<file path="src/rtl/fb_pkg.sv">
// Shared types and default sizing for the frame-buffer read-side sequencer.
package fb_pkg;

  localparam int DEF_AW    = 17;
  localparam int DEF_DW    = 16;
  localparam int DEF_H_RES = 160;
  localparam int DEF_V_RES = 120;

  typedef struct packed {
    logic [DEF_DW-1:0] data;
    logic              eol;
    logic              eof;
  } px_entry_t;

  typedef enum logic [1:0] {
    IDLE,
    RUN,
    DRAIN
  } state_e;

endpackage

</file>
<file path="src/rtl/fb_skid_fifo.sv">
// Two-entry pixel FIFO that absorbs the RAM read latency and downstream back-pressure.
module fb_skid_fifo
  import fb_pkg::*;
(
  input  logic      clk_i,
  input  logic      rst_i,
  input  logic      push_i,
  input  logic      pop_i,
  input  px_entry_t wdata_i,
  output px_entry_t rdata_o,
  output logic [1:0] count_o
);

  px_entry_t  mem_q [2];
  logic       wrPtr_q;
  logic       rdPtr_q;
  logic [1:0] count_q;

  // The issue logic upstream guarantees push never hits a full FIFO.
  always_ff @(posedge clk_i) begin
    if (rst_i) begin
      mem_q[0] <= '0;
      mem_q[1] <= '0;
      wrPtr_q  <= 1'b0;
      rdPtr_q  <= 1'b0;
      count_q  <= 2'd0;
    end else begin
      if (push_i) begin
        mem_q[wrPtr_q] <= wdata_i;
        wrPtr_q        <= ~wrPtr_q;
      end
      if (pop_i) begin
        rdPtr_q <= ~rdPtr_q;
      end
      count_q <= count_q + 2'(push_i) - 2'(pop_i);
    end
  end

  assign rdata_o = mem_q[rdPtr_q];
  assign count_o = count_q;

endmodule

</file>
<file path="src/rtl/fb_scan_ctrl.sv">
// Walks the frame-buffer read port over one frame and streams pixels with eol/eof markers.
module fb_scan_ctrl
  import fb_pkg::*;
#(
  parameter int     AW    = DEF_AW,
  parameter int     DW    = DEF_DW,
  parameter int     H_RES = DEF_H_RES,
  parameter int     V_RES = DEF_V_RES,
  parameter longint BASE  = 0
) (
  input  logic          clk_i,
  input  logic          rst_i,
  input  logic          start_i,
  output logic          busy_o,
  output logic          done_o,
  output logic [AW-1:0] mem_addr_o,
  output logic          mem_rd_o,
  input  logic [DW-1:0] mem_data_i,
  output logic [DW-1:0] px_data_o,
  output logic          px_valid_o,
  input  logic          px_ready_i,
  output logic          px_eol_o,
  output logic          px_eof_o
);

  localparam int            XW        = (H_RES > 1) ? $clog2(H_RES) : 1;
  localparam int            YW        = (V_RES > 1) ? $clog2(V_RES) : 1;
  localparam longint        LAST_ADDR = BASE + longint'(H_RES) * longint'(V_RES) - 1;
  localparam logic [AW-1:0] BASE_ADDR = AW'(BASE);

  if (LAST_ADDR > ((longint'(1) << AW) - 1)) begin : gBadBase
    $error("fb_scan_ctrl: frame does not fit in the address space");
  end
  if (DW != DEF_DW) begin : gBadWidth
    $error("fb_scan_ctrl: DW must match fb_pkg pixel width");
  end

  state_e         state_q, state_d;
  logic [AW-1:0]  rdAddr_q, rdAddr_d;
  logic [XW-1:0]  x_q, x_d;
  logic [YW-1:0]  y_q, y_d;
  logic           inFlight_q;
  logic           eolDly_q, eofDly_q;

  logic [1:0]     fifoCount;
  px_entry_t      fifoIn, fifoHead;
  logic [2:0]     occupancy;
  logic           pop, issue, curEol, curEof;

  assign curEol    = (x_q == XW'(H_RES - 1));
  assign curEof    = curEol && (y_q == YW'(V_RES - 1));
  assign pop       = px_valid_o && px_ready_i;
  // Slots that will be taken next cycle: stored + landing - leaving.
  assign occupancy = {1'b0, fifoCount} + {2'b00, inFlight_q} - {2'b00, pop};
  assign issue     = (state_q == RUN) && (occupancy < 3'd2);

  always_comb begin
    state_d  = state_q;
    rdAddr_d = rdAddr_q;
    x_d      = x_q;
    y_d      = y_q;
    done_o   = 1'b0;
    case (state_q)
      IDLE: begin
        if (start_i) begin
          state_d  = RUN;
          rdAddr_d = BASE_ADDR;
          x_d      = '0;
          y_d      = '0;
        end
      end
      RUN: begin
        if (issue) begin
          if (curEof) begin
            state_d = DRAIN;
          end else begin
            rdAddr_d = rdAddr_q + AW'(1);
            if (curEol) begin
              x_d = '0;
              y_d = y_q + YW'(1);
            end else begin
              x_d = x_q + XW'(1);
            end
          end
        end
      end
      DRAIN: begin
        if (fifoCount == 2'd0 && !inFlight_q) begin
          done_o   = 1'b1;
          state_d  = IDLE;
          rdAddr_d = BASE_ADDR;
        end
      end
      default: state_d = IDLE;
    endcase
  end

  // Flags travel with the read so they land in the FIFO beside their data.
  always_ff @(posedge clk_i) begin
    if (rst_i) begin
      state_q    <= IDLE;
      rdAddr_q   <= BASE_ADDR;
      x_q        <= '0;
      y_q        <= '0;
      inFlight_q <= 1'b0;
      eolDly_q   <= 1'b0;
      eofDly_q   <= 1'b0;
    end else begin
      state_q    <= state_d;
      rdAddr_q   <= rdAddr_d;
      x_q        <= x_d;
      y_q        <= y_d;
      inFlight_q <= issue;
      if (issue) begin
        eolDly_q <= curEol;
        eofDly_q <= curEof;
      end
    end
  end

  assign fifoIn = '{data: mem_data_i, eol: eolDly_q, eof: eofDly_q};

  fb_skid_fifo uFifo (
    .clk_i   (clk_i),
    .rst_i   (rst_i),
    .push_i  (inFlight_q),
    .pop_i   (pop),
    .wdata_i (fifoIn),
    .rdata_o (fifoHead),
    .count_o (fifoCount)
  );

  assign px_valid_o = (fifoCount != 2'd0);
  assign px_data_o  = fifoHead.data;
  assign px_eol_o   = px_valid_o && fifoHead.eol;
  assign px_eof_o   = px_valid_o && fifoHead.eof;
  assign busy_o     = (state_q != IDLE) && !done_o;
  assign mem_addr_o = rdAddr_q;
  assign mem_rd_o   = issue;

endmodule

</file>
<file path="config.mk">
export PLATFORM = asap7
export DESIGN_NAME = fb_scan_ctrl
export DESIGN_NICKNAME = d
export VERILOG_FILES = /design/src/rtl/fb_pkg.sv /design/src/rtl/fb_skid_fifo.sv /design/src/rtl/fb_scan_ctrl.sv
export SDC_FILE = /design/constraint.sdc
export NUM_CORES = 1
export LEC_CHECK = 0
export ABC_CLOCK_PERIOD_IN_PS = 280
export BUFFER_PORTS_ARGS = -buffer_cell BUFx4_ASAP7_75t_R
export CORE_MARGIN = 1.2
export CORE_UTILIZATION = 23
export CORNER = BC
export DETAILED_ROUTE_END_ITERATION = 8
export SLEW_MARGIN = 20
export SYNTH_ARGS = -nofsm -noshare
export SYNTH_HDL_FRONTEND = slang
export SYNTH_SLANG_ARGS = --single-unit
</file>
<file path="constraint.sdc">
# times in ps, capacitances in fF
create_clock -name clk_i -period 280 [get_ports clk_i]
set_input_delay 56 -clock clk_i [delete_from_list [all_inputs] [get_ports clk_i]]
set_output_delay 56 -clock clk_i [all_outputs]
set_load 5 [all_outputs]
</file>
<file path="asap7_excerpts/config.mk">
# Some lines of asap7/config.mk
# A value set with ?= is a default, which the design's own settings replace.
export DONT_USE_CELLS          = *x1p*_ASAP7* *xp*_ASAP7*
export DONT_USE_CELLS          += SDF* ICG*
export IO_PLACER_H             ?= M4
export IO_PLACER_V             ?= M5
export PLACE_DENSITY ?= 0.60
export MIN_ROUTING_LAYER       ?= M2
export MIN_CLK_ROUTING_LAYER   ?= M4
export MAX_ROUTING_LAYER       ?= M7
</file>
<file path="asap7_excerpts/tech.lef">
# Some lines of asap7/lef/asap7_tech_1x_201209.lef
LAYER M2
  TYPE ROUTING ;
  DIRECTION HORIZONTAL ;
  WIDTH 0.018 ;
  PITCH 0.045 0.036 ;
END M2
LAYER M3
  TYPE ROUTING ;
  DIRECTION VERTICAL ;
  PITCH 0.036 ;
  WIDTH 0.018 ;
END M3
LAYER M4
  TYPE ROUTING ;
  DIRECTION HORIZONTAL ;
  PITCH 0.048 ;
  WIDTH 0.024 ;
END M4
LAYER M5
  TYPE ROUTING ;
  DIRECTION VERTICAL ;
  PITCH 0.048 ;
  WIDTH 0.024 ;
END M5
LAYER M6
  TYPE ROUTING ;
  DIRECTION HORIZONTAL ;
  PITCH 0.064 ;
  WIDTH 0.032 ;
END M6
LAYER M7
  TYPE ROUTING ;
  DIRECTION VERTICAL ;
  PITCH 0.064 ;
  WIDTH 0.032 ;
  TYPE ROUTING ;
  DIRECTION VERTICAL ;
END M7
# Some lines of asap7/lef/asap7sc7p5t_28_R_1x_220121a.lef
SITE asap7sc7p5t
  CLASS CORE ;
  SIZE 0.054 BY 0.270 ;
END asap7sc7p5t
</file>
<file path="asap7_excerpts/setRC.tcl">
# Some lines of asap7/setRC.tcl
# Resistance in kohm and capacitance in fF, per um of wire. Final timing uses extracted values instead.
set_layer_rc -layer M2 -resistance 4.62311E-02 -capacitance 1.84542E-01
set_layer_rc -layer M3 -resistance 3.63251E-02 -capacitance 1.53955E-01
set_layer_rc -layer M4 -resistance 2.03083E-02 -capacitance 1.89434E-01
set_layer_rc -layer M5 -resistance 1.93005E-02 -capacitance 1.71593E-01
set_layer_rc -layer M6 -resistance 1.18619E-02 -capacitance 1.76146E-01
set_layer_rc -layer M7 -resistance 1.25311E-02 -capacitance 1.47030E-01
set_wire_rc -signal -resistance 3.23151E-02 -capacitance 1.73323E-01
set_wire_rc -clock -resistance 5.13971E-02 -capacitance 1.44549E-01
</file>
<file path="asap7_excerpts/cells.lib">
/* An excerpt, not the whole library; the values are those that the flow read. Cells: for some kinds
   of gate, the type with the most instances after synthesis (run 1). It also covers part of the
   worst setup path after layout (run 1). Delay tables are given for some arcs of that path, cut to
   the rows and columns near its slews and loads. All files have the units and conditions of the
   first. Other cells, attributes and tables are omitted. */
/* asap7/lib/NLDM/asap7sc7p5t_INVBUF_RVT_FF_nldm_220122.lib.gz */
library (asap7sc7p5t_INVBUF_RVT_FF_nldm_211120) {
  delay_model : table_lookup;
  capacitive_load_unit (1,ff);
  leakage_power_unit : "1pW";
  time_unit : "1ps";
  voltage_unit : "1V";
  nom_temperature : 0;
  nom_voltage : 0.77;
  operating_conditions (PVT_0P77V_0C) {
    process : 1;
    temperature : 0;
    voltage : 0.77;
  }
  lu_table_template (delay_template_7x7_x1) {
    variable_1 : input_net_transition;
    variable_2 : total_output_net_capacitance;
  }
  cell (BUFx4_ASAP7_75t_R) {
    area : 0.10206;
    pin (Y) {
      direction : output;
      function : "A";
      timing () {
        related_pin : "A";
        timing_sense : positive_unate;
        timing_type : combinational;
        cell_rise (delay_template_7x7_x1) {
          index_1 ("10, 20, 40");
          index_2 ("2.88, 5.76, 11.52");
          values ( \
            "19.4929, 22.2241, 26.7628", \
            "22.6094, 25.2545, 29.7397", \
            "27.7883, 30.476, 35.002" \
          );
        }
      }
    }
    pin (A) {
      direction : input;
      capacitance : 0.581966;
      rise_capacitance : 0.581966;
      fall_capacitance : 0.581489;
    }
  }
  cell (INVx1_ASAP7_75t_R) {
    area : 0.04374;
    leakage_power () {
      value : 32.6162;
    }
    pin (Y) {
      direction : output;
      function : "!A";
      timing () {
        related_pin : "A";
        timing_sense : negative_unate;
        timing_type : combinational;
        cell_rise (delay_template_7x7_x1) {
          index_1 ("20, 40");
          index_2 ("1.44, 2.88");
          values ( \
            "11.5546, 16.0743", \
            "15.3862, 21.4407" \
          );
        }
      }
    }
    pin (A) {
      direction : input;
      capacitance : 0.683716;
      rise_capacitance : 0.683678;
      fall_capacitance : 0.683716;
    }
  }
}
/* asap7/lib/NLDM/asap7sc7p5t_SIMPLE_RVT_FF_nldm_211120.lib.gz */
library (asap7sc7p5t_SIMPLE_RVT_FF_nldm_250407) {
  lu_table_template (delay_template_7x7) {
    variable_1 : input_net_transition;
    variable_2 : total_output_net_capacitance;
  }
  cell (AND2x2_ASAP7_75t_R) {
    area : 0.08748;
    pin (Y) {
      direction : output;
      function : "(A * B)";
      timing () {
        related_pin : "B";
        timing_sense : positive_unate;
        timing_type : combinational;
        cell_rise (delay_template_7x7) {
          index_1 ("5, 10, 20");
          index_2 ("1.44, 2.88");
          values ( \
            "14.5526, 17.064", \
            "16.0074, 18.5079", \
            "18.674, 21.1732" \
          );
        }
      }
    }
    pin (A) {
      direction : input;
      capacitance : 0.565527;
      rise_capacitance : 0.565527;
      fall_capacitance : 0.554236;
    }
    pin (B) {
      direction : input;
      capacitance : 0.577011;
      rise_capacitance : 0.576139;
      fall_capacitance : 0.577011;
    }
  }
  cell (AND3x1_ASAP7_75t_R) {
    area : 0.08748;
    cell_leakage_power : 64.4823;
    leakage_power () {
      value : 64.4823;
    }
    pin (Y) {
      direction : output;
      function : "(A * B * C)";
    }
    pin (A) {
      direction : input;
      capacitance : 0.653322;
      rise_capacitance : 0.652422;
      fall_capacitance : 0.653322;
    }
    pin (B) {
      direction : input;
      capacitance : 0.612447;
      rise_capacitance : 0.612447;
      fall_capacitance : 0.601276;
    }
    pin (C) {
      direction : input;
      capacitance : 0.645417;
      rise_capacitance : 0.645417;
      fall_capacitance : 0.633478;
    }
  }
  cell (NAND2x1_ASAP7_75t_R) {
    area : 0.08748;
    cell_leakage_power : 73.0228;
    leakage_power () {
      value : 73.0228;
    }
    pin (Y) {
      direction : output;
      function : "(!A) + (!B)";
    }
    pin (A) {
      direction : input;
      capacitance : 1.07898;
      rise_capacitance : 1.07898;
      fall_capacitance : 1.04531;
    }
    pin (B) {
      direction : input;
      capacitance : 1.08055;
      rise_capacitance : 1.07894;
      fall_capacitance : 1.08055;
    }
  }
  cell (NAND2x2_ASAP7_75t_R) {
    area : 0.1458;
    pin (Y) {
      direction : output;
      function : "(!A) + (!B)";
      timing () {
        related_pin : "B";
        timing_sense : negative_unate;
        timing_type : combinational;
        cell_fall (delay_template_7x7) {
          index_1 ("20, 40");
          index_2 ("1.44, 2.88, 5.76");
          values ( \
            "7.66387, 10.1078, 13.9841", \
            "9.16517, 12.4305, 17.5801" \
          );
        }
      }
    }
    pin (A) {
      direction : input;
      capacitance : 2.09909;
      rise_capacitance : 2.09909;
      fall_capacitance : 2.03619;
    }
    pin (B) {
      direction : input;
      capacitance : 2.22176;
      rise_capacitance : 2.21795;
      fall_capacitance : 2.22176;
    }
  }
}
/* asap7/lib/NLDM/asap7sc7p5t_SEQ_RVT_FF_nldm_220123.lib */
library (asap7sc7p5t_SEQ_RVT_FF_nldm_220123) {
  lu_table_template (delay_template_7x7) {
    variable_1 : input_net_transition;
    variable_2 : total_output_net_capacitance;
  }
  cell (DFFHQNx1_ASAP7_75t_R) {
    area : 0.2916;
    leakage_power () {
      value : 150.698;
    }
    pin (QN) {
      direction : output;
      function : "IQN";
    }
    pin (CLK) {
      direction : input;
      capacitance : 0.52201;
      rise_capacitance : 0.517449;
      fall_capacitance : 0.52201;
    }
    pin (D) {
      direction : input;
      capacitance : 0.62135;
      rise_capacitance : 0.62135;
      fall_capacitance : 0.619256;
    }
    ff (IQN,IQNN) {
      clocked_on : "CLK";
      next_state : "!D";
    }
  }
  cell (DFFHQNx2_ASAP7_75t_R) {
    area : 0.30618;
    pin (QN) {
      direction : output;
      function : "IQN";
      timing () {
        related_pin : "CLK";
        timing_sense : non_unate;
        timing_type : rising_edge;
        cell_fall (delay_template_7x7) {
          index_1 ("20, 40");
          index_2 ("1.44, 2.88, 5.76");
          values ( \
            "44.188, 48.2708, 54.794", \
            "48.1432, 52.2227, 58.7419" \
          );
        }
      }
    }
    pin (CLK) {
      direction : input;
      capacitance : 0.521959;
      rise_capacitance : 0.517415;
      fall_capacitance : 0.521959;
    }
    pin (D) {
      direction : input;
      capacitance : 0.621553;
      rise_capacitance : 0.621553;
      fall_capacitance : 0.619432;
    }
    ff (IQN,IQNN) {
      clocked_on : "CLK";
      next_state : "!D";
    }
  }
}
</file>
[Word level (Yosys, flattened, before mapping)]
Memories as Yosys holds them, arrays and structs flattened. A register that Yosys moved wholly into a read port is not among the register bits.
Index checks and enable logic that the tools add are counted.
Cells by class
  bitwise logic cells: 2
  reduce and logical (&&, ||, !) cells: 20
  equal/unequal tests: 10
  add/sub/neg operators: 7
  $lt $le $gt $ge: 1
  muxes and demuxes: 32
Operators with widths (count)
  17-bit 2-to-1 mux: 4
  17-bit case mux with 3 select lines: 1
  8-bit 2-to-1 mux: 4
  7-bit 2-to-1 mux: 4
  18-bit 2-to-1 mux: 1
  18-bit OR reduction: 1
  17-bit by 1-bit adder with 17-bit output (second input constant): 1
  8-bit case mux with 2 select lines: 1
  7-bit case mux with 2 select lines: 1
  2-bit != test (second input constant): 6
  1-bit 2-to-1 mux: 11
  5-bit AND reduction: 2
  8-bit by 1-bit adder with 8-bit output (second input constant): 1
  8-bit == test (second input constant): 1
  2-bit 2-to-1 mux: 4
  4-bit AND reduction: 2
  7-bit by 1-bit adder with 7-bit output (second input constant): 1
  7-bit == test (second input constant): 1
  1-bit logical AND: 7
  2-bit case mux with 3 select lines: 1
  2-bit nonzero test: 3
  2-bit logical NOT: 2
  2-bit by 1-bit adder with 3-bit output: 1
  3-bit by 2-bit less-than comparator with 1-bit output (second input constant): 1
  8 further kinds: 10
Storage, ports and cells
  register bits after elaboration: 41
  input bits: 20
  memories kept: 1
  bits in writable memories: 36
  logic and storage cells: 83
  output and inout port bits: 39
Memory list
  uFifo.mem_q: depth 2, bits a word 18, read ports 1, clocked after Yosys merged registers in 1, wr ports 2, RTL line fb_skid_fifo.sv:14  | px_entry_t mem_q [2];

[Depth between registers and ports, before layout]
Gate-level depths: netlist (run 1).
  depth after elaboration: 7
  gate-level depth with buffers: 8

[By module]
From an unflattened synthesis (run 1), not the netlist that was laid out.
Second synthesis, totals
  cell total of the unflattened synthesis: 494
  area total of the unflattened synthesis: 61.644 um2
Modules (own cells, without submodules)
  fb_scan_ctrl: cells an instance 290, area an instance 34.730 um2, times used 1, sequential area each 10.789 um2
  fb_skid_fifo: cells an instance 204, area an instance 26.915 um2, times used 1, sequential area each 11.956 um2

[Worst setup path before layout (run 1)]
Ideal clock, no wire load.
  path type: reg2reg
  start point: register x_q[0]
  end point: register y_q[2]
  path slack: 45.1 ps
  required time: 264.9 ps
  clock period less this slack: 234.9 ps
  stages on the path, launching flop included: 8
  data arrival time: 219.8 ps
  cell sequence: DFFHQNx1 OR5x1 OR4x2 OA211x2 BUFx6f BUFx12f OAI21x1 AO211x2
On the way
  word-level cells in the longest chain between the ends: 4
  elaborated cells between the ends (all ways): 5
RTL lines
  from (decl): RTL line fb_scan_ctrl.sv:40  | logic [XW-1:0] x_q, x_d;
  from (signal assigned): RTL line fb_scan_ctrl.sv:103  | x_q <= '0;
  from (signal assigned): RTL line fb_scan_ctrl.sv:111  | x_q <= x_d;
  8-bit == test *: RTL line fb_scan_ctrl.sv:50  | assign curEol = (x_q == XW'(H_RES - 1));
  1-bit logical AND: RTL line fb_scan_ctrl.sv:51  | assign curEof = curEol && (y_q == YW'(V_RES - 1));
  2-bit != test (no source line)
  5-bit AND reduction (no source line) *
  to (signal assigned): RTL line fb_scan_ctrl.sv:112  | y_q <= y_d;
  to (decl): RTL line fb_scan_ctrl.sv:41  | logic [YW-1:0] y_q, y_d;
Every way passes the cells marked *; elsewhere a longest branch is shown, timed or not.
A chain may end at the register's enable or synchronous reset.

[Worst setup path after layout (run 1)]
  start point: register state_q[0]
  end point: output port mem_rd_o
On the way
  word-level cells in the longest chain between the ends: 2
RTL lines
  from (decl): RTL line fb_scan_ctrl.sv:38  | state_e state_q, state_d;
  from (signal assigned): RTL line fb_scan_ctrl.sv:109  | state_q <= state_d;
  2-bit by 1-bit == test with 1-bit output: RTL line fb_scan_ctrl.sv:55  | assign issue = (state_q == RUN) && (occupancy < 3'd2);
  1-bit logical AND: RTL line fb_scan_ctrl.sv:55
  to (decl): RTL line fb_scan_ctrl.sv:17  | output logic mem_rd_o,
Every way passes these cells.

[Use of the excerpt's cells after synthesis (run 1)]
Instances and area
  INVx1: count 84, total area 3.674 um2
  DFFHQNx1: count 78, total area 22.745 um2
  AND3x1: count 42, total area 3.674 um2
  NAND2x1: count 30, total area 2.624 um2
  AND2x2: count 4, total area 0.350 um2
  NAND2x2: count 1, total area 0.146 um2
  other types (28): count 243, total area 25.821 um2
  all cells: count 482, total area 59.034 um2

[Slew, load and delay along the final worst setup path (run 1)]
With extracted wires. A load is pins plus wire; the timer also models wire resistance, so a delay can differ from the table's value at that load.
Start of the path
  path type: reg2out
  clock arrival at the launching flip-flop: 47.9 ps
Arcs
  DFFHQNx2: timing arc CLK->QN, edges rise->fall, wire delay to the input 0.0 ps, slew at the input 21.0 ps, load 2.96 fF, arc delay 48.6 ps, output arrival 96.5 ps
  INVx1: timing arc A->Y, edges fall->rise, wire delay to the input 0.2 ps, slew at the input 21.2 ps, load 2.41 fF, arc delay 14.8 ps, output arrival 111.5 ps
  AND2x2: timing arc B->Y, edges rise->rise, wire delay to the input 0.1 ps, slew at the input 19.5 ps, load 1.24 fF, arc delay 18.2 ps, output arrival 129.7 ps
  BUFx3: timing arc A->Y, edges rise->rise, wire delay to the input 0.1 ps, slew at the input 8.4 ps, load 16.79 fF, arc delay 25.9 ps, output arrival 155.7 ps
  NAND2x2: timing arc B->Y, edges rise->fall, wire delay to the input 1.7 ps, slew at the input 39.4 ps, load 5.07 fF, arc delay 16.0 ps, output arrival 173.3 ps
  INVx1: timing arc A->Y, edges fall->rise, wire delay to the input 0.4 ps, slew at the input 22.4 ps, load 1.60 fF, arc delay 12.5 ps, output arrival 186.3 ps
  BUFx4: timing arc A->Y, edges rise->rise, wire delay to the input 0.1 ps, slew at the input 15.4 ps, load 5.65 fF, arc delay 23.3 ps, output arrival 209.7 ps
End of the path
  data arrival time: 210.7 ps
  required time: 224.0 ps
  path slack: 13.3 ps

==> summary.txt, run 1 <==
Slowest-stage cell, CP: DFFHQNx2
FF+latch area: 22.8 um^2
Required @ worst endpoint: 224 ps
fin util: 27.9%
synth top area cells: DFFHQNx1 (39%), AND3x1 (6.2%), INVx1 (6.2%)
Max Cap Violations: 0
period utilization: 95.2%
Seq cells post-synth: 78
layout cell share with drive strength beyond 1: 28.9%
RSZ-0062 raised after global routing: no
die area: 339 um^2
Pleak: 43.8 nW
global-route wire length before repair: 1.98 mm
ys async rst share: 0%
Tmin final: 267 ps
Worst setup EP type: primary output
Mean Syn Cell Area: 0.122 um^2
M4 wire len: 103 um
Largest delay share family, worst path: buffers and inverters
routed wire length: 1.22 mm
M2 Wirelength: 574 um
clock sink total: 78
wire per inst: 1.87 um
Critical Path Max Stage Delay: 49 ps
Crit path top cell by count: INVx1
Longest Clk Path Bufs: 2
Startpoint Class: register
most common library cells after synthesis: INVx1 (84), DFFHQNx1 (78), AND3x1 (42), NAND2x1 (30), OA21x2 (29)
CTS tree: done
Worst-Margin Slew: 97.4 ps
final setup TNS: 0 ps
Setup violations, final: 0
largest net degree at the start of global routing: 29
CP Buf/Inv Count: 4
Clk Latency, worst-skew pair: 49 ps
status: completed
Iter 0 DRT Violations: 103
vias in the first global route: 4000
critical-path cell list: INVx1, AND2x2, BUFx3, NAND2x2, INVx1, BUFx4
max-slew violations: 0
Yosys top cell by area: DFFHQNx1
Rows: 58
peak supply drop: 0.00404 V
htree depth: 3
nets@finish: 554
Design Area, Final: 69.7 um^2
Post-Syn Instances: 482
placed instance area: 67.0 um^2
DR DRC count: 0
Final Non-Filler Cells: 655
Worst-path clk slew: 22 ps
CTS Buf Count: 9
number of fill cells: 1115
detailed placement HPWL: 850 um
Worst Path Max Fanout: 13
All-Layer GR Usage: 4.41%
vias per cell: 6.64
area of the core: 249 um^2
Die X-Extent: 18.4 um
worst setup path category: register to primary output
cell with the most instances after synthesis: INVx1
drt first pass iters: 4
total gr overflow: 0
Multi-input gate area: 29.8 um^2
port bufs: 58
M3 routed WL: 527 um
Max Clock Freq: 3750 MHz
Layout area overhead: 18.0%
syn nets: 502
Fin. Hold Viols: 0
Max-slew headroom: 69.6%
Top Ports: 59
initial core utilization: 23.7%
cell area after synthesis: 59.0 um^2
Seq/Total Area, Yosys: 38.5%
Synth Flop Type: DFFHQNx1
Placer Congestion: 0.523
Routed Antenna Nets: 0
Cell Pwr Density: 13200 nW/um^2
ant diodes: 0
worst min path class: primary input to register
Yosys warnings: 1
clk root buf: BUFx4
via count: 4350
placed cell count: 638
Critical Path AT: 211 ps
die height: 18.4 um
Cell variety after synth: 34
Tot Pwr: 0.921 mW
clock skew: 3.94 ps
post-synth top area share: 38.5%
==> power by group <==
part	internal, mW	switching (mW)	total, mW
clock network	0.164	0.177	0.341
registers	0.430	0.00834	0.439
logic	0.0622	0.0790	0.141
total	0.656	0.265	0.921
==> final timing paths <==
| kind | slack (ps) | depth (start not counted) | end | start |
|---|---|---|---|---|
| min reg2reg | 41 | 1 | eofDly_q$_SDFFE_PP0P_ | eofDly_q$_SDFFE_PP0P_ |
| min | 23 | 2 | uFifo.mem_q[0][2]$_SDFFCE_PN0P_ | mem_data_i[0] |
| max reg2reg | 33 | 6 | mem_addr_o[6]$_SDFFE_PP0P_ | x_q[0]$_SDFFE_PP0P_ |
| max | 13 | 6 | mem_rd_o | state_q[0]$_SDFFE_PP0P_ |
==> per-stage QoR <==
| step | setup WS (ps) | hold WS [ps] |
|---|---|---|
| global placement | 24.8 | 40.5 |
| detailed placement | 22.7 | 40.9 |
| global route | 3.59 | 19.7 |
| floorplan | 45.1 | 39.1 |
| CTS | 4.72 | 21.6 |
| finish | 13.3 | 22.9 |
==> layout make-up <==
| type | count | share of cell area [%] |
|---|---|---|
| clock inverter | 5 | 1.36 |
| multi-input combinational | 286 | 42.8 |
| clock buffer | 11 | 2.28 |
| tap | 116 | 4.86 |
| sequential | 78 | 32.7 |
| inverter | 84 | 5.27 |
| timing repair buffer | 75 | 10.7 |
==> layer usage <==
| metal | global-route usage [%] | part of all wire (%) | up-vias |
|---|---|---|---|
| M1 | - | - | 1770 |
| M2 | 11.2 | 47 | 2378 |
| M3 | 7.73 | 43 | 178 |
| M4 | 1.80 | 8.4 | 24 |
| M5 | 0.941 | 1.6 | 0 |
| M6 | 0 | 0 | 0 |
| M7 | 0 | 0 | - |
==> registers in the layout (all words and copies together) (netlist names), named ones only <==
name and flops:
state_q 2, uFifo.mem_q 36, mem_addr_o 17, eolDly_q 1, eofDly_q 1, inFlight_q 1, x_q 8, y_q 7
uFifo.count_o 2, uFifo.rdPtr_q 1, uFifo.wrPtr_q 1
==> cells by family (layout without fill, tap and decap cells) <==
| group | after synthesis | in the layout | synth area share [%] |
|---|---|---|---|
| AOI/OAI and AO/OA | 136 | 136 | 26.9 |
| xor gates and xnor gates | 2 | 2 | 0.543 |
| buffers and inverters | 118 | 175 | 11.0 |
| DFF | 78 | 78 | 38.5 |
| and+or+nand+nor | 148 | 148 | 23.0 |
==> timing repair <==
item                                    in CTS  in global routing
hold buffers                                 0                  0
pin swaps                                    0                  1
gates resized for setup                      1                  1
endpoints found under the setup margin       1                  1
setup buffers                                0                  1
==> cells in the final DEF, fill, tap and decap left out, types with 11 or more instances in the layout <==
cell type	netlist	layout
OR3x1	28	28
AO21x1	22	22
DFFHQNx1	78	77
OA211x2	13	13
OAI22x1	19	19
AO22x1	18	18
OA21x2	29	29
INVx1	84	84
AND3x1	42	42
NAND2x1	30	29
BUFx4	0	67
BUFx3	3	16
AOI21x1	11	11
AO32x1	11	11
Power figures use the tool's default switching activity.
==> run 2: changes to the inputs <==
- ABC_AREA: not set -> 1
- ABC_CLOCK_PERIOD_IN_PS: 280 -> 220
- CORE_MARGIN: 1.2 -> 2
- clock period: 280 -> 220 ps (I/O delays scaled with it)
==> summary.txt, run 2 <==
status: complete, but fails checks
failing checks: negative setup slack
M3 routed WL: 585 um (+11%)
Clk Latency, worst-skew pair: 50 ps (about the same)
Max Cap Violations: 0 (unchanged)
Synth Flop Type: DFFHQNx1
M2 Wirelength: 599 um (+4.4%)
commonest cells after routing, fill and taps aside: INVx1 (80), DFFHQNx1 (76), NOR2x1 (56)
worst min path class: primary input to register
final setup TNS: -27.9 ps (-27.9 ps)
detailed placement HPWL: 961 um (+13%)
All-Layer GR Usage: 3.77% (-0.64 points)
max reg flops: 36 (unchanged)
Startpoint Class: register
Longest Clk Path Bufs: 2 (unchanged)
Largest Register: uFifo.mem_q
cell area after synthesis: 64.6 um^2 (+9.4%)
DR DRC count: 0 (unchanged)
placed cell count: 700 (+9.7%)
max-slew violations: 0 (unchanged)
Cell variety after synth: 26 (-24%)
CTS tree: done
syn nets: 544 (+8.4%)
htree depth: 3 (unchanged)
clock sink total: 78 (unchanged)
final hold slack: 12.3 ps (-10.7 ps)
Iter 0 DRT Violations: 59 (-43%)
most common cell after layout, fill and taps aside: INVx1
Die X-Extent: 20.8 um (+13%)
Fin. Hold Viols: 0 (unchanged)
fin util: 29.2% (+1.3 points)
vias in the first global route: 4022 (+0.55%)
Mean Syn Cell Area: 0.123 um^2 (+0.62%)
Worst-Margin Slew: 91.8 ps (-5.59 ps)
die area: 431 um^2 (+27%)
worst setup path category: register to primary output
layout cell share with drive strength beyond 1: 29.5% (+0.55 points)
die height: 20.8 um (+13%)
clock skew: 3.54 ps (-0.392 ps)
peak supply drop: 0.00961 V (+140%)
synth top area cells: DFFHQNx1 (35%), NOR2x1 (8.8%), NAND2x1 (7.3%)
hold wc startpoint: mem_data_i[14]
ys async rst share: 0% (unchanged)
Routed Antenna Nets: 0 (unchanged)
vias per cell: 6.18 (-6.9%)
Seq cells post-synth: 78 (unchanged)
Worst-path clk slew: 21 ps (about the same)
Tmin final: 227 ps
Placer Congestion: 0.523 (about the same)
wire per inst: 1.87 um (+0.20%)
CTS Buf Count: 9 (unchanged)
post-synth top area share: 35.2% (-3.3 points)
total gr overflow: 0 (unchanged)
Required @ worst endpoint: 176 ps (-48 ps)
nets@finish: 622 (+12%)
Rows: 61 (+5.2%)
initial core utilization: 23.5% (-0.17 points)
Top Ports: 59 (unchanged)
Worst setup EP type: primary output
Yosys top cell by area: DFFHQNx1
most common library cells after synthesis: INVx1 (82), DFFHQNx1 (78), NOR2x1 (65), NAND2x1 (54), AOI21x1 (39)
RSZ-0062 raised after global routing: yes
routed wire length: 1.37 mm (+12%)
Post-Syn Instances: 524 (+8.7%)
Final WS setup: -7.41 ps (-20.8 ps)
clk root buf: BUFx4
area of the core: 275 um^2 (+10%)
Hold Path Depth: 2 (unchanged)
global-route wire length before repair: 2.08 mm (+4.9%)
RR Startpoint: uFifo.count_o[0]$_SDFF_PP0_
r2r worst-path depth: 10 (+4)
Pleak: 53.2 nW (+21%)
Worst Path Max Fanout: 3 (-10)
drt first pass iters: 3 (-1)
Seq/Total Area, Yosys: 35.2% (-3.3 points)
Max Clock Freq: 4400 MHz
M4 wire len: 156 um (+51%)
port bufs: 58 (unchanged)
Max-slew headroom: 71.3% (+1.7 points)
Yosys warnings: 1 (unchanged)
Cell Pwr Density: 16400 nW/um^2 (+24%)
period utilization: 103%
critical path launch point: uFifo.count_o[0]$_SDFF_PP0_
ant diodes: 0 (unchanged)
cell with the most instances after synthesis: INVx1
Final Non-Filler Cells: 729 (+11%)
largest net degree at the start of global routing: 37 (+28%)
via count: 4506 (+3.6%)
Setup violations, final: 5 (+5)
Layout area overhead: 24.3%
Critical Path AT: 183 ps (-27 ps)
[run 2: cell types whose count changed in the layout (fill, tap and decap cells not counted), sizes merged, moves of 13 or more]
cell   previous run  this run
NOR2             10        68
NAND2            31        65
AND3             42        10
AOI21            11        39
OR3              28         0
AO32             11        36
NAND3             0        25
BUF              86       106
OAI22            19         0
AO22             18         0
OA21             29        16
[run 2: per-layer routing]
metal / track usage [%] / part of all wire (%)
M3: 6.34 / 43
M2: 9.42 / 44
M6: 0 / 0
M5: 0.722 / 1.8
M4: 2.11 / 11
M7: 0 / 0
[run 2: cells by family (layout without fill, tap and decap cells)]
kind of cell,Yosys count,in the layout,share of synthesized area (%)
and+or+nand+nor,186,186,29.8
AOI/OAI and AO/OA,139,139,23.5
DFF,78,78,35.2
buffers and inverters,113,196,9.46
xor gates and xnor gates,8,8,1.99
[run 2: cell type report]
cell class              instances  area, um^2
flip-flops and latches         78        22.8
inverters                      86        3.88
clock inverters                 4       0.846
multi-input cells             333        36.4
fillers                      1217         195
clock buffers                  12        2.23
well taps                     122        3.56
repair buffers                 94        10.6
[run 2: worst paths after layout]
kind | to | slack [ps]
worst max-delay path | busy_o | -7
worst min register to register | x_q[1]$_SDFFE_PP0P_ | 40
worst min-delay path | uFifo.mem_q[1][16]$_SDFFCE_PN0P_ | 12
worst max register to register | mem_addr_o[4]$_SDFFE_PP0P_ | 7
[run 2: critical path: stages, from the launching register on]
cell	delay, ps
DFFHQNx1	47
AND2x4	19
AND4x2	30
INVx4	6
OA21x2	14
BUFx6f	15
[run 2: metrics by stage]
step / worst slack, ps / total power, mW / cell area, um^2
after floorplan: 0.449 / 0.751 / 64.6
after global placement: 6.73 / 0.808 / 74.2
after global routing: -15.5 / 1.36 / 80.2
after CTS: -10.6 / 1.32 / 78.3
after detailed placement: 5.36 / 0.808 / 74.2
final: -7.41 / 1.32 / 80.2
[run 2: timing repair]
action / in CTS / in global routing
setup buffers: 7 / 2
gates resized for setup: 14 / 40
cloned: 0 / 4
setup endpoints to repair: 14 / 22
pin swaps: 4 / 4
hold buffers: 0 / 0
[run 2: power breakdown]
| group | switching (mW) | internal, mW | total [mW] |
|---|---|---|---|
| Combinational | 0.138 | 0.0951 | 0.233 |
| Clock | 0.224 | 0.294 | 0.518 |
| Sequential | 0.0118 | 0.556 | 0.568 |
| Total | 0.374 | 0.945 | 1.32 |
==> run 3: changes to the inputs <==
- SKIP_CTS_REPAIR_TIMING: not set -> 1
==> summary.txt, run 3 (same netlist as run 2, synthesis figures left out) <==
fin util: 29.4% (+0.21 points)
area of the core: 275 um^2 (unchanged)
Die X-Extent: 20.8 um (unchanged)
CTS Buf Count: 9 (unchanged)
Layout area overhead: 25.2%
critical path launch point: uFifo.count_o[0]$_SDFF_PP0_
htree depth: 3 (unchanged)
r2r setup slk: 9 ps (+2 ps)
Worst Path Max Fanout: 4 (+1)
Setup Slack @ Placement: 5.36 ps (unchanged)
Clk Latency, worst-skew pair: 50 ps (about the same)
Rows: 61 (unchanged)
Worst Hold Path EP: uFifo.mem_q[1][10]$_SDFFCE_PN0P_
Fin. Hold Viols: 0 (unchanged)
Cell Pwr Density: 16400 nW/um^2 (-0.27%)
Top Ports: 59 (unchanged)
Routed Antenna Nets: 0 (unchanged)
Max Cap Violations: 0 (unchanged)
Worst setup EP type: primary output
initial core utilization: 23.5% (unchanged)
Max Clock Freq: 4320 MHz (-1.8%)
layout cell share with drive strength beyond 1: 30.5% (+0.99 points)
hold wc startpoint: mem_data_i[8]
worst setup path category: register to primary output
total gr overflow: 0 (unchanged)
max-slew violations: 0 (unchanged)
Required @ worst endpoint: 176 ps (about the same)
via count: 4520 (+0.31%)
commonest cells after routing, fill and taps aside: INVx1 (80), DFFHQNx1 (76), NAND2x1 (53)
most common cell after layout, fill and taps aside: INVx1
status: complete, but fails checks
clock skew: 3.63 ps (+0.0837 ps)
die height: 20.8 um (unchanged)
ant diodes: 0 (unchanged)
wire per inst: 1.88 um (+0.29%)
Final WS setup: -11.5 ps (-4.11 ps)
port bufs: 58 (unchanged)
nets@finish: 622 (unchanged)
worst min path class: primary input to register
drt first pass iters: 3 (unchanged)
Hold Path Depth: 2 (unchanged)
period utilization: 105% (+1.9 points)
peak supply drop: 0.00964 V (+0.27%)
detailed placement HPWL: 961 um (unchanged)
Critical Path AT: 188 ps (+4 ps)
number of fill cells: 1207 (-0.82%)
Tmin final: 232 ps (+4.11 ps)
clock sink total: 78 (unchanged)
die area: 431 um^2 (unchanged)
RR Startpoint: x_q[0]$_SDFFE_PP0P_
failing checks: negative setup slack
Longest Clk Path Bufs: 2 (unchanged)
FF-to-FF End: mem_addr_o[4]$_SDFFE_PP0P_
Setup violations, final: 16 (+11)
Startpoint Class: register
CTS tree: done
DR DRC count: 0 (unchanged)
vias in the first global route: 3974 (-1.2%)
routed wire length: 1.37 mm (+0.29%)
vias per cell: 6.20 (+0.31%)
clk root buf: BUFx4
Placer Congestion: 0.523 (unchanged)
RSZ-0062 raised after global routing: yes
Pleak: 53.4 nW (+0.51%)
r2r worst-path depth: 9 (-1)
Largest Register: uFifo.mem_q
All-Layer GR Usage: 3.76% (-0.016 points)
Iter 0 DRT Violations: 90 (+53%)
global-route wire length before repair: 2.07 mm (-0.38%)
largest net degree at the start of global routing: 37 (unchanged)
Worst-Margin Slew: 90.2 ps (-1.58 ps)
Worst-path clk slew: 22 ps (about the same)
max reg flops: 36 (unchanged)
Max-slew headroom: 71.8% (+0.49 points)
run 3: cell types whose count changed in the layout (fill, tap and decap cells not counted):
cell,delta
NOR2x1,-6
BUFx10,-1
BUFx4f,+1
BUFx4,-9
NOR2x2,+6
BUFx12f,-1
INVx2,-1
INVx4,+1
BUFx6f,+10
run 3: how the worst max path moves through the flow:
| stage | endpoint | slack (ps) |
|---|---|---|
| 2_1_floorplan | busy_o | 0.4 |
| 3_3_place_gp | mem_rd_o | 7 |
| 3_5_place_dp | mem_rd_o | 5 |
| 4_1_cts | mem_rd_o | -41 |
| 5_1_grt | mem_rd_o | -20 |
| 6_report | mem_rd_o | -12 |
run 3: cell type report:
type | instances | area (um^2) | share of cell area, %
Clock buffer | 12 | 2.23 | 2.76
Clock inverter | 4 | 0.846 | 1.05
Inverter | 86 | 3.91 | 4.83
Multi-Input combinational cell | 333 | 36.7 | 45.4
Sequential cell | 78 | 22.8 | 28.2
Tap cell | 122 | 3.56 | 4.40
Timing Repair Buffer | 94 | 10.8 | 13.3
run 3: report_power, final:
| part | internal (mW) | switching [mW] |
|---|---|---|
| Combinational | 0.0972 | 0.140 |
| Clock | 0.294 | 0.225 |
| Sequential | 0.556 | 0.0131 |
| Total | 0.947 | 0.378 |
run 3: worst max-delay path, cell delays in order, from the launching register on:
cell and delay [ps]:
DFFHQNx2 52, BUFx3 19, NOR2x2 8, OAI21x1 13
NAND2x2 17, NOR2x2 10, BUFx6f 16
run 3: through the flow:
stage | setup TNS, ps | instance area [um^2] | power [mW] | instances | hold WS, ps
after global routing | -188 | 80.8 | 1.36 | 729 | 8.58
after CTS | -149 | 77.2 | 1.31 | 716 | 10.9
final | -53.1 | 80.8 | 1.33 | 729 | 11.7
after detailed placement | 0 | 74.2 | 0.808 | 700 | 39.5
after floorplan | 0 | 64.6 | 0.751 | 524 | 38.3
after global placement | 0 | 74.2 | 0.808 | 700 | 39.0
run 3: layer usage:
metal  up-vias  routed length, um  share of wire, %  global-route usage, %
M1        1881                  -                 -                      -
M2        2422                601                44                   9.40
M3         200                593                43                   6.29
M4          17                151                11                   2.10
M5           0                 23               1.7                  0.722
M6           0                  0                 0                      0
M7           -                  0                 0                      0
